==> config.mk <==
export PLATFORM = asap7
export DESIGN_NAME = seq_divider
export DESIGN_NICKNAME = d
export VERILOG_FILES = /design/src/rtl/seq_divider.sv
export SDC_FILE = /design/constraint.sdc
export NUM_CORES = 1
export LEC_CHECK = 0
export ABC_AREA = 1
export BUFFER_PORTS_ARGS = -buffer_cell BUFx2_ASAP7_75t_R
export CAP_MARGIN = 20
export CORE_ASPECT_RATIO = 0.7
export CORE_MARGIN = 2.5
export CORE_UTILIZATION = 56
export CORNER = TC
export DETAILED_ROUTE_END_ITERATION = 8
export HOLD_SLACK_MARGIN = 15.0
export PLACE_DENSITY = 0.86
export SETUP_SLACK_MARGIN = 2.0
export SYNTH_ARGS = -nofsm -noshare
export SYNTH_HDL_FRONTEND = slang
export SYNTH_SLANG_ARGS = --single-unit
==> constraint.sdc <==
# times in ps, capacitances in fF
create_clock -name clk -period 620 [get_ports clk]
set_input_delay 93 -clock clk [delete_from_list [all_inputs] [get_ports clk]]
set_output_delay 93 -clock clk [all_outputs]
set_load 1 [all_outputs]
==> src/rtl/seq_divider.sv <==
// 32-bit restoring sequential divider, one quotient bit per clock; DIV_SIGNED_EN enables signed operands.
// Fixed latency: done pulses 34 edges after accept (1 edge for divide-by-zero); start is ignored while busy.
module seq_divider (
    input  logic        clk,
    input  logic        clr,
    input  logic        start,
    input  logic        signed_op,
    input  logic [31:0] dividend,
    input  logic [31:0] divisor,
    output logic [31:0] quotient,
    output logic [31:0] remainder,
    output logic        busy,
    output logic        done,
    output logic        div_by_zero
);
    typedef enum logic [1:0] {IDLE, ITER, FIX, DONE} state_t;

    state_t      state;
    logic [31:0] q_sh;
    logic [31:0] d_reg;
    logic [32:0] rem;
    logic [5:0]  cnt;
    logic [33:0] diff;
    logic [31:0] a_in;
    logic [31:0] d_in;
    logic [31:0] q_fix;
    logic [31:0] r_fix;
    logic        accept;

    assign accept = (state == IDLE) && start;
    // The shifted-in partial remainder minus the divisor; bit 33 set means the subtract failed.
    assign diff   = {rem, q_sh[31]} - {2'b00, d_reg};

`ifdef DIV_SIGNED_EN
    logic sign_a;
    logic sign_d;
    logic neg_a;
    logic neg_d;

    assign neg_a = signed_op & dividend[31];
    assign neg_d = signed_op & divisor[31];
    assign a_in  = neg_a ? -dividend : dividend;
    assign d_in  = neg_d ? -divisor : divisor;
    assign q_fix = (sign_a ^ sign_d) ? -q_sh : q_sh;
    assign r_fix = sign_a ? -rem[31:0] : rem[31:0];

    always_ff @(posedge clk or posedge clr) begin
        if (clr) begin
            sign_a <= 1'b0;
            sign_d <= 1'b0;
        end else if (accept) begin
            sign_a <= neg_a;
            sign_d <= neg_d;
        end
    end
`else
    logic unused_signed_op;

    assign unused_signed_op = signed_op;
    assign a_in  = dividend;
    assign d_in  = divisor;
    assign q_fix = q_sh;
    assign r_fix = rem[31:0];
`endif

    always_ff @(posedge clk or posedge clr) begin
        if (clr) begin
            state       <= IDLE;
            q_sh        <= '0;
            d_reg       <= '0;
            rem         <= '0;
            cnt         <= '0;
            quotient    <= '0;
            remainder   <= '0;
            busy        <= 1'b0;
            done        <= 1'b0;
            div_by_zero <= 1'b0;
        end else begin
            // done trails the DONE state by one cycle; busy spans accept through the done cycle.
            done <= (state == DONE);
            if (accept)
                busy <= 1'b1;
            else if (done)
                busy <= 1'b0;

            case (state)
                IDLE: begin
                    if (start) begin
                        if (divisor == 32'd0) begin
                            quotient    <= 32'hFFFF_FFFF;
                            remainder   <= dividend;
                            div_by_zero <= 1'b1;
                            state       <= DONE;
                        end else begin
                            q_sh        <= a_in;
                            d_reg       <= d_in;
                            rem         <= '0;
                            cnt         <= '0;
                            div_by_zero <= 1'b0;
                            state       <= ITER;
                        end
                    end
                end
                ITER: begin
                    if (!diff[33]) begin
                        rem  <= diff[32:0];
                        q_sh <= {q_sh[30:0], 1'b1};
                    end else begin
                        rem  <= {rem[31:0], q_sh[31]};
                        q_sh <= {q_sh[30:0], 1'b0};
                    end
                    cnt <= cnt + 6'd1;
                    if (cnt == 6'd31)
                        state <= FIX;
                end
                FIX: begin
                    quotient  <= q_fix;
                    remainder <= r_fix;
                    state     <= DONE;
                end
                DONE: state <= IDLE;
                default: state <= IDLE;
            endcase
        end
    end
endmodule

==> impl_metrics.env, run 1 <==
export IMPL_status="complete, no violations"
export IMPL_ys_warn_count=1
export IMPL_row_count=53
export IMPL_cp_arrival_ps=574
export IMPL_worstHoldPathType="in2reg"
export IMPL_top_register="rem"
export IMPL_cts_buffers=17
export IMPL_syn_cell_area_sq_um=174
export IMPL_hpwl_um=3060
export IMPL_drv_cap=0
export IMPL_post_cts_resized=0
export IMPL_setup_viol=0
export IMPL_final_cell_mix="172 x INVx1, 172 x DFFASRHQNx1, 172 x TIEHIx1, 134 x NAND2x1, 134 x BUFx2"
export IMPL_crit_fanout=22
export IMPL_antennaDiodeCount=0
export IMPL_clockBufferDepth=2
export IMPL_crit_path_start="q_fix[31]"
export IMPL_rrSetupSlack_ps=113
export IMPL_ant_nets=0
export IMPL_grt_max_degree=72
export IMPL_cts_sinks=172
export IMPL_finalCritPeriodShare=0.817
export IMPL_swShare=0.293
export IMPL_hp_start="divisor[2]"
export IMPL_cp_endpoint="rem[5]"
export IMPL_end_kind="register"
export IMPL_worst_setup_path_start_kind="register"
export IMPL_initial_core_util=0.578
export IMPL_vias=12700
export IMPL_critPathSlowestCell="DFFASRHQNx1"
export IMPL_p_per_area_nw_per_um2=2680
export IMPL_grt_pass1_wl_um=6070
export IMPL_routedWlPerCell_um=2.32
export IMPL_gp_congestion=0.571
export IMPL_rsz0062_at_grt="false"
export IMPL_critPathBufInv=3
export IMPL_worstPathRequired_ps=688
export IMPL_critPathKind="reg2reg"
export IMPL_grt_pass1_vias=11400
export IMPL_port_buffers=133
export IMPL_cp_num_cells=14
export IMPL_avgSynthCellArea_sq_um=0.134
export IMPL_grt_busiest_layer="M2"
export IMPL_use_m4=0.0350
export IMPL_ios=135
export IMPL_ys_ff_latch=172
export IMPL_drcViolationCount=0
export IMPL_dr_pass1_iters=4
export IMPL_fin_skew_ps=5.83
export IMPL_power_frac_seq=0.432
export IMPL_dieArea_sq_um=514
export IMPL_cts_root_buffer="BUFx4"
export IMPL_p_int_mw=0.371
export IMPL_synth_flop_cell="DFFASRHQNx1"
export IMPL_worst_pin_slew_ps=243
export IMPL_setup_tns_ps=0
export IMPL_ff2ff_path_depth=14
export IMPL_grt_overflow_total=0
export IMPL_drive_gt1_frac=0.229
export IMPL_routed_via_density=7.47
export IMPL_maxSlewViolCount=0
export IMPL_post_place_ws_ps=118
export IMPL_cts_tree="done"
export IMPL_cp_top_family="compound AO/OA/AOI/OAI gates"
export IMPL_ys_types=36
export IMPL_clkLatencyLatePin_ps=89
export IMPL_crit_top_cell="OAI21x1"
export IMPL_p_clk_frac=0.515
export IMPL_synth_cells=1294
export IMPL_drt_iter0_drc=283
export IMPL_timing_rr_end="rem[5]"
export IMPL_final_nets=1644
export IMPL_cts_setup_buffers=0
export IMPL_hold_ws_ps=27.3
export IMPL_hold_viol=0
export IMPL_slew_headroom=0.241
export IMPL_largest_reg_flops=33
export IMPL_combPwrFrac=0.054
export IMPL_async_flop_share=1.00
export IMPL_area_growth_pct=12.5
export IMPL_ir_worst_vdd_v=0.00230
export IMPL_grt_util_m3=0.175
export IMPL_die_x_um=26.1
export IMPL_clk_pin_slew_ps=17
export IMPL_ctsHoldBuffers=0
export IMPL_htreeDepth=4
export IMPL_die_height_um=19.7
export IMPL_min_period_ps=507
export IMPL_core_area_sq_um=301
export IMPL_p_leak_nw=182
export IMPL_synth_yosys_seq_area_share=0.375
export IMPL_track_usage=0.0916
export IMPL_cp_cell_sequence="INVx1 -> NOR2x1 -> FAx1 -> INVx1 -> NOR2x1 -> OAI21x1 -> OAI21x1 -> AOI21x1 -> OAI21x1 -> NOR3x2 -> NOR2x2 -> BUFx6f -> OAI21x1 -> OAI21x1"
export IMPL_p_switching_mw=0.153
export IMPL_wl_um=3930
export IMPL_m2_usage=0.214
export IMPL_crit_path_max_incr_delay_ps=77
export IMPL_reg2reg_from="q_fix[31]"
export IMPL_fmax_mhz=1970
export IMPL_fin_ws_ps=113
-- final cells by class --
class                           instances  area, sq um
Multi-Input combinational cell        874         94.5
Inverter                              188         8.59
Sequential cell                       172         65.2
Fill cell                            1492          105
Clock buffer                           20         3.82
Tap cell                              106         3.09
Timing Repair Buffer                  150         11.5
Clock inverter                         11         1.27
Tie cell                              172         7.52
-- stage by stage --
stage | power, mW | instances | utilization | cell area (sq um)
6_report | 0.525 | 1693 | 0.650 | 195
5_1_grt | 0.538 | 1693 | 0.650 | 195
4_1_cts | 0.525 | 1693 | 0.650 | 195
3_5_place_dp | 0.260 | 1662 | 0.633 | 190
3_3_place_gp | 0.260 | 1662 | 0.633 | 190
2_1_floorplan | 0.250 | 1465 | - | 181
-- how the worst min path moves through the flow --
stage	end	slack, ps	depth (start not counted)
global route	d_reg[11]	20	2
floorplan	quotient[29]	55	1
global placement	quotient[3]	57	1
detailed placement	quotient[29]	58	1
CTS	q_fix[11]	24	3
finish	d_reg[2]	27	2
-- kinds of logic after synthesis --
family / Yosys count / share of synthesized area
xor gates and xnor gates: 73 / 0.0675
and+or+nand+nor: 406 / 0.220
AOI/OAI and AO/OA: 394 / 0.256
buffers and inverters: 247 / 0.0802
DFF: 172 / 0.375
adders and majority gates: 1 / 0.00118
other: 1 / 0.000252
-- power by group through the flow --
stage                     Sequential [mW]  Clock (mW)  Combinational (mW)
after CTS                           0.227       0.271              0.0276
after global placement              0.233           0              0.0273
after detailed placement            0.233           0              0.0276
final                               0.226       0.270              0.0282
after floorplan                     0.235           0              0.0158
after global routing                0.226       0.281              0.0300
-- Yosys cell counts (11+ instances only) --
cell / count / area share
DFFASRHQNx1: 172 / 0.38
AOI22x1: 33 / 0.028
NOR2x2: 27 / 0.023
OAI21x1: 129 / 0.087
AND2x2: 12 / 0.0060
BUFx2: 46 / 0.019
OA21x2: 42 / 0.025
AOI211x1: 16 / 0.016
INVx2: 11 / 0.0037
AND3x1: 86 / 0.043
XOR2x2: 49 / 0.045
NOR2x1: 119 / 0.060
AO21x1: 97 / 0.049
INVx1: 173 / 0.044
XNOR2x2: 23 / 0.021
NAND2x1: 134 / 0.067
AOI21x1: 75 / 0.050
-- layer usage --
layer | vias to the layer above | wire length [um]
M1 | 4586 | -
M2 | 6964 | 1390
M3 | 972 | 1830
M4 | 132 | 543
M5 | 0 | 163
M6 | 0 | 0
M7 | - | 0
Note: power is estimated with default switching activity, not from simulation.
==> inputs of run 2 (changes only) <==
CORE_UTILIZATION = 55   (was 56)
PLACE_DENSITY = 0.88   (was 0.86)
clock period = 457 ps   (was 620 ps; I/O delays follow)
==> impl_metrics.env, run 2 (synthesized netlist as in run 1, its figures left out) <==
export IMPL_seqCellArea_sq_um=65.2
export IMPL_grt_overflow_total=0
export IMPL_p_leak_nw=191
export IMPL_layout_commonest_cell="BUFx2"
export IMPL_grt_pass1_vias=11700
export IMPL_clkLatencyLatePin_ps=89
export IMPL_fmax_mhz=2330
export IMPL_final_cell_mix="199 x BUFx2, 172 x INVx1, 172 x DFFASRHQNx1, 172 x TIEHIx1, 134 x NAND2x1"
export IMPL_ios=135
export IMPL_cts_tree="done"
export IMPL_final_nets=1726
export IMPL_slew_headroom=0.310
export IMPL_routedWlPerCell_um=2.27
export IMPL_p_per_area_nw_per_um2=3610
export IMPL_dr_pass1_iters=4
export IMPL_top_register="rem"
export IMPL_rsz0062_at_grt="false"
export IMPL_crit_path_start="q_fix[31]"
export IMPL_antennaDiodeCount=0
export IMPL_cts_sinks=172
export IMPL_routed_via_density=7.23
export IMPL_initial_core_util=0.563
export IMPL_worst_setup_path_start_kind="register"
export IMPL_die_x_um=26.2
export IMPL_clk_pin_slew_ps=17
export IMPL_drcViolationCount=0
export IMPL_fin_skew_ps=7.20
export IMPL_grt_max_degree=73
export IMPL_htreeDepth=4
export IMPL_hold_viol=0
export IMPL_critPathKind="reg2reg"
export IMPL_ff2ff_path_depth=14
export IMPL_maxSlewViolCount=0
export IMPL_cp_arrival_ps=495
export IMPL_largest_reg_flops=33
export IMPL_drt_iter0_drc=272
export IMPL_hpwl_um=3080
export IMPL_track_usage=0.0930
export IMPL_die_height_um=19.9
export IMPL_ant_nets=0
export IMPL_min_period_ps=428
export IMPL_finalCritPeriodShare=0.937
export IMPL_crit_fanout=33
export IMPL_core_area_sq_um=309
export IMPL_reg2reg_from="q_fix[31]"
export IMPL_nFillCells=1462
export IMPL_area_growth_pct=16.4
export IMPL_utilization=0.655
export IMPL_multi_input_area_sq_um=94.5
export IMPL_timing_rr_end="rem[22]"
export IMPL_port_buffers=133
export IMPL_hold_ws_ps=19.6
export IMPL_worstHoldPathType="in2reg"
export IMPL_grt_pass1_wl_um=6310
export IMPL_drv_cap=0
export IMPL_status="complete, no violations"
export IMPL_worstPathRequired_ps=523
export IMPL_cp_endpoint="rem[22]"
export IMPL_dieArea_sq_um=521
export IMPL_worst_pin_slew_ps=221
export IMPL_vias=12800
export IMPL_row_count=54
export IMPL_wl_um=4040
export IMPL_end_kind="register"
export IMPL_gp_congestion=0.578
export IMPL_setup_tns_ps=0
export IMPL_clockBufferDepth=2
export IMPL_rrSetupSlack_ps=29
export IMPL_drive_gt1_frac=0.267
export IMPL_ir_worst_vdd_v=0.00323
export IMPL_cts_buffers=17
export IMPL_cts_root_buffer="BUFx4"
export IMPL_setup_viol=0
[run 2: worst max-delay path, cell delays in order (launching register included)]
cell,delay (ps)
DFFASRHQNx1,61
INVx1,20
NOR2x1,21
FAx1,37
INVx1,28
NOR2x1,17
OAI21x1,15
OAI21x1,22
AOI21x1,22
OAI21x1,31
NOR3x2,21
NOR2x2,12
BUFx8,47
NOR2x2,23
OAI21x1,16
[run 2: area by class of cell]
| class | instances | area share |
|---|---|---|
| Inverter | 188 | 0.0425 |
| Timing Repair Buffer | 232 | 0.0890 |
| Sequential cell | 172 | 0.322 |
| Multi-Input combinational cell | 874 | 0.467 |
| Tap cell | 108 | 0.0156 |
| Clock buffer | 20 | 0.0197 |
| Tie cell | 172 | 0.0372 |
| Clock inverter | 11 | 0.00606 |
[run 2: power by group]
part	leakage, nW	switching (mW)	internal [mW]
clock network	7.15	0.181	0.193
logic	154	0.0301	0.0186
registers	29.7	0	0.307
[run 2: worst min-delay path by stage]
stage                  from            to  slack, ps  depth (start not counted)
3_5_place_dp    quotient[4]   quotient[4]         57                          1
3_3_place_gp    quotient[4]   quotient[4]         57                          1
5_1_grt          divisor[1]      d_reg[1]         15                          3
4_1_cts        dividend[24]     q_fix[24]         15                          4
6_report       dividend[20]     q_fix[20]         20                          4
2_1_floorplan  quotient[29]  quotient[29]         55                          1
[run 2: per-stage QoR]
step                instance area (sq um)  power (mW)  std cells  worst slack (ps)
floorplan                             181       0.338       1465              40.9
global placement                      191       0.353       1672              32.3
detailed placement                    191       0.353       1672              21.3
CTS                                   201       0.728       1763              20.2
global route                          202       0.746       1777              2.27
finish                                202       0.730       1777              28.7
[run 2: per-layer routing]
metal | track usage | vias up | wire length (um)
M7 | 0 | - | 0
M1 | - | 4750 | -
M6 | 0 | 2 | 0
M5 | 0.0225 | 3 | 152
M3 | 0.184 | 1010 | 1940
M2 | 0.213 | 6966 | 1370
M4 | 0.0331 | 115 | 575
[run 2: repair_timing]
action	in CTS	in global routing
setup buffers	0	8
resized for setup	0	1
hold buffers	60	6
endpoints found under the setup margin	0	25
hold endpoints to repair	104	6
==> inputs of run 3 (changes only) <==
CORE_UTILIZATION = 56   (was 55)
PLACE_DENSITY = 0.86   (was 0.88)
clock period = 470 ps   (was 457 ps; I/O delays follow)
==> impl_metrics.env, run 3 (synthesized netlist as in run 1, its figures left out) <==
export IMPL_dieArea_sq_um=514
export IMPL_slew_headroom=0.490
export IMPL_final_cell_mix="196 x BUFx2, 172 x INVx1, 172 x DFFASRHQNx1, 172 x TIEHIx1, 134 x NAND2x1"
export IMPL_vias=12900
export IMPL_dp_cells=1669
export IMPL_setup_viol=0
export IMPL_area_growth_pct=15.8
export IMPL_initial_core_util=0.578
export IMPL_cts_tree="done"
export IMPL_crit_fanout=17
export IMPL_reg2reg_from="q_fix[31]"
export IMPL_core_area_sq_um=301
export IMPL_utilization=0.669
export IMPL_combPwrFrac=0.067
export IMPL_ctsHoldBuffers=57
export IMPL_drv_cap=0
export IMPL_cp_arrival_ps=516
export IMPL_cts_setup_buffers=0
export IMPL_grt_overflow_total=0
export IMPL_hp_start="dividend[21]"
export IMPL_drcViolationCount=0
export IMPL_drive_gt1_frac=0.262
export IMPL_track_usage=0.0938
export IMPL_die_x_um=26.1
export IMPL_worstPathRequired_ps=539
export IMPL_post_cts_resized=0
export IMPL_htreeDepth=4
export IMPL_cts_sinks=172
export IMPL_wl_um=3990
export IMPL_rsz0062_at_grt="false"
export IMPL_largest_reg_flops=33
export IMPL_layout_commonest_cell="BUFx2"
export IMPL_power_frac_seq=0.425
export IMPL_hpwl_um=3060
export IMPL_final_nets=1714
export IMPL_ir_worst_vdd_v=0.00253
export IMPL_maxSlewViolCount=0
export IMPL_p_switching_mw=0.213
export IMPL_rrSetupSlack_ps=23
export IMPL_cp_cell_sequence="INVx1 -> NOR2x1 -> FAx1 -> INVx1 -> NOR2x1 -> OAI21x1 -> OAI21x1 -> AOI21x1 -> OAI21x1 -> OAI21x1 -> NAND2x2 -> BUFx3 -> NOR2x1 -> OAI21x1"
export IMPL_crit_top_cell="OAI21x1"
export IMPL_min_period_ps=447
export IMPL_worst_setup_path_start_kind="register"
export IMPL_grt_pass1_vias=11700
export IMPL_hold_viol=0
export IMPL_worst_pin_slew_ps=163
export IMPL_ant_nets=0
export IMPL_routedWlPerCell_um=2.26
export IMPL_grt_max_degree=83
export IMPL_critPathKind="reg2reg"
export IMPL_crit_path_start="q_fix[31]"
export IMPL_swShare=0.303
export IMPL_crit_path_max_incr_delay_ps=62
export IMPL_dr_pass1_iters=4
export IMPL_critPathSlowestCell="DFFASRHQNx1"
export IMPL_drt_iter0_drc=251
export IMPL_end_kind="register"
export IMPL_finalCritPeriodShare=0.951
export IMPL_clk_pin_slew_ps=18
export IMPL_fmax_mhz=2240
export IMPL_antennaDiodeCount=0
export IMPL_fin_skew_ps=8.54
export IMPL_final_cells=1763
export IMPL_top_register="rem"
export IMPL_clockBufferDepth=2
export IMPL_setup_tns_ps=0
export IMPL_cts_root_buffer="BUFx4"
export IMPL_p_per_area_nw_per_um2=3490
export IMPL_p_leak_nw=188
export IMPL_p_int_mw=0.489
export IMPL_status="complete, no violations"
export IMPL_clkLatencyLatePin_ps=91
export IMPL_row_count=53
export IMPL_die_height_um=19.7
export IMPL_ios=135
export IMPL_grt_pass1_wl_um=6220
export IMPL_port_buffers=133
export IMPL_gp_congestion=0.582
export IMPL_worstHoldPathType="in2reg"
export IMPL_p_clk_frac=0.508
export IMPL_cts_buffers=17
export IMPL_routed_via_density=7.33
==> run 3: final timing paths <==
path / to / cells past startpoint
max: rem[20] / 14
min: q_fix[21] / 4
max reg2reg: rem[20] / 14
min reg2reg: quotient[28] / 1
max in group asynchronous: q_fix[1] / 5
min in group asynchronous: quotient[22] / 4
==> run 3: critical path, delay by kind of cell, from the launching register on <==
| kind | cells | cell delay [ps] |
|---|---|---|
| AOI/OAI and AO/OA | 6 | 136 |
| buffers and inverters | 3 | 97 |
| adders and majority gates | 1 | 39 |
| DFF | 1 | 62 |
| and+or+nand+nor | 4 | 83 |
==> run 3: layout make-up <==
class | count | area [sq um]
clock buffers | 18 | 3.54
clock inverters | 13 | 1.75
fillers | 1492 | 99.5
inverters | 188 | 8.59
multi-input cells | 874 | 94.5
flip-flops and latches | 172 | 65.2
well taps | 106 | 3.09
tie cells | 172 | 7.52
repair buffers | 220 | 16.9
==> run 3: power by group through the flow <==
| stage | logic [mW] | clock network (mW) | registers (mW) |
|---|---|---|---|
| detailed placement | 0.0366 | 0 | 0.307 |
| global placement | 0.0364 | 0 | 0.307 |
| floorplan | 0.0208 | 0 | 0.308 |
| CTS | 0.0451 | 0.358 | 0.299 |
| global route | 0.0498 | 0.372 | 0.298 |
| finish | 0.0468 | 0.356 | 0.298 |
==> run 3: per-layer routing <==
metal  up-vias  track usage  wire length, um
M7           -            0                0
M6           0            0                0
M5           0       0.0235              143
M4         123       0.0346              540
M3         983        0.185             1930
M2        7083        0.215             1370
M1        4726            -                -
==> run 3: stage by stage <==
| step | total power [mW] | area [sq um] | setup slack [ps] | hold WS [ps] |
|---|---|---|---|---|
| final | 0.702 | 201 | 23.2 | 19.8 |
| after global routing | 0.720 | 201 | 4.41 | 15.2 |
| after CTS | 0.702 | 201 | 25.8 | 15.4 |
| after detailed placement | 0.344 | 191 | 27.7 | 57.3 |
| after global placement | 0.343 | 191 | 39.7 | 57.4 |
| after floorplan | 0.329 | 181 | 53.9 | 55.5 |
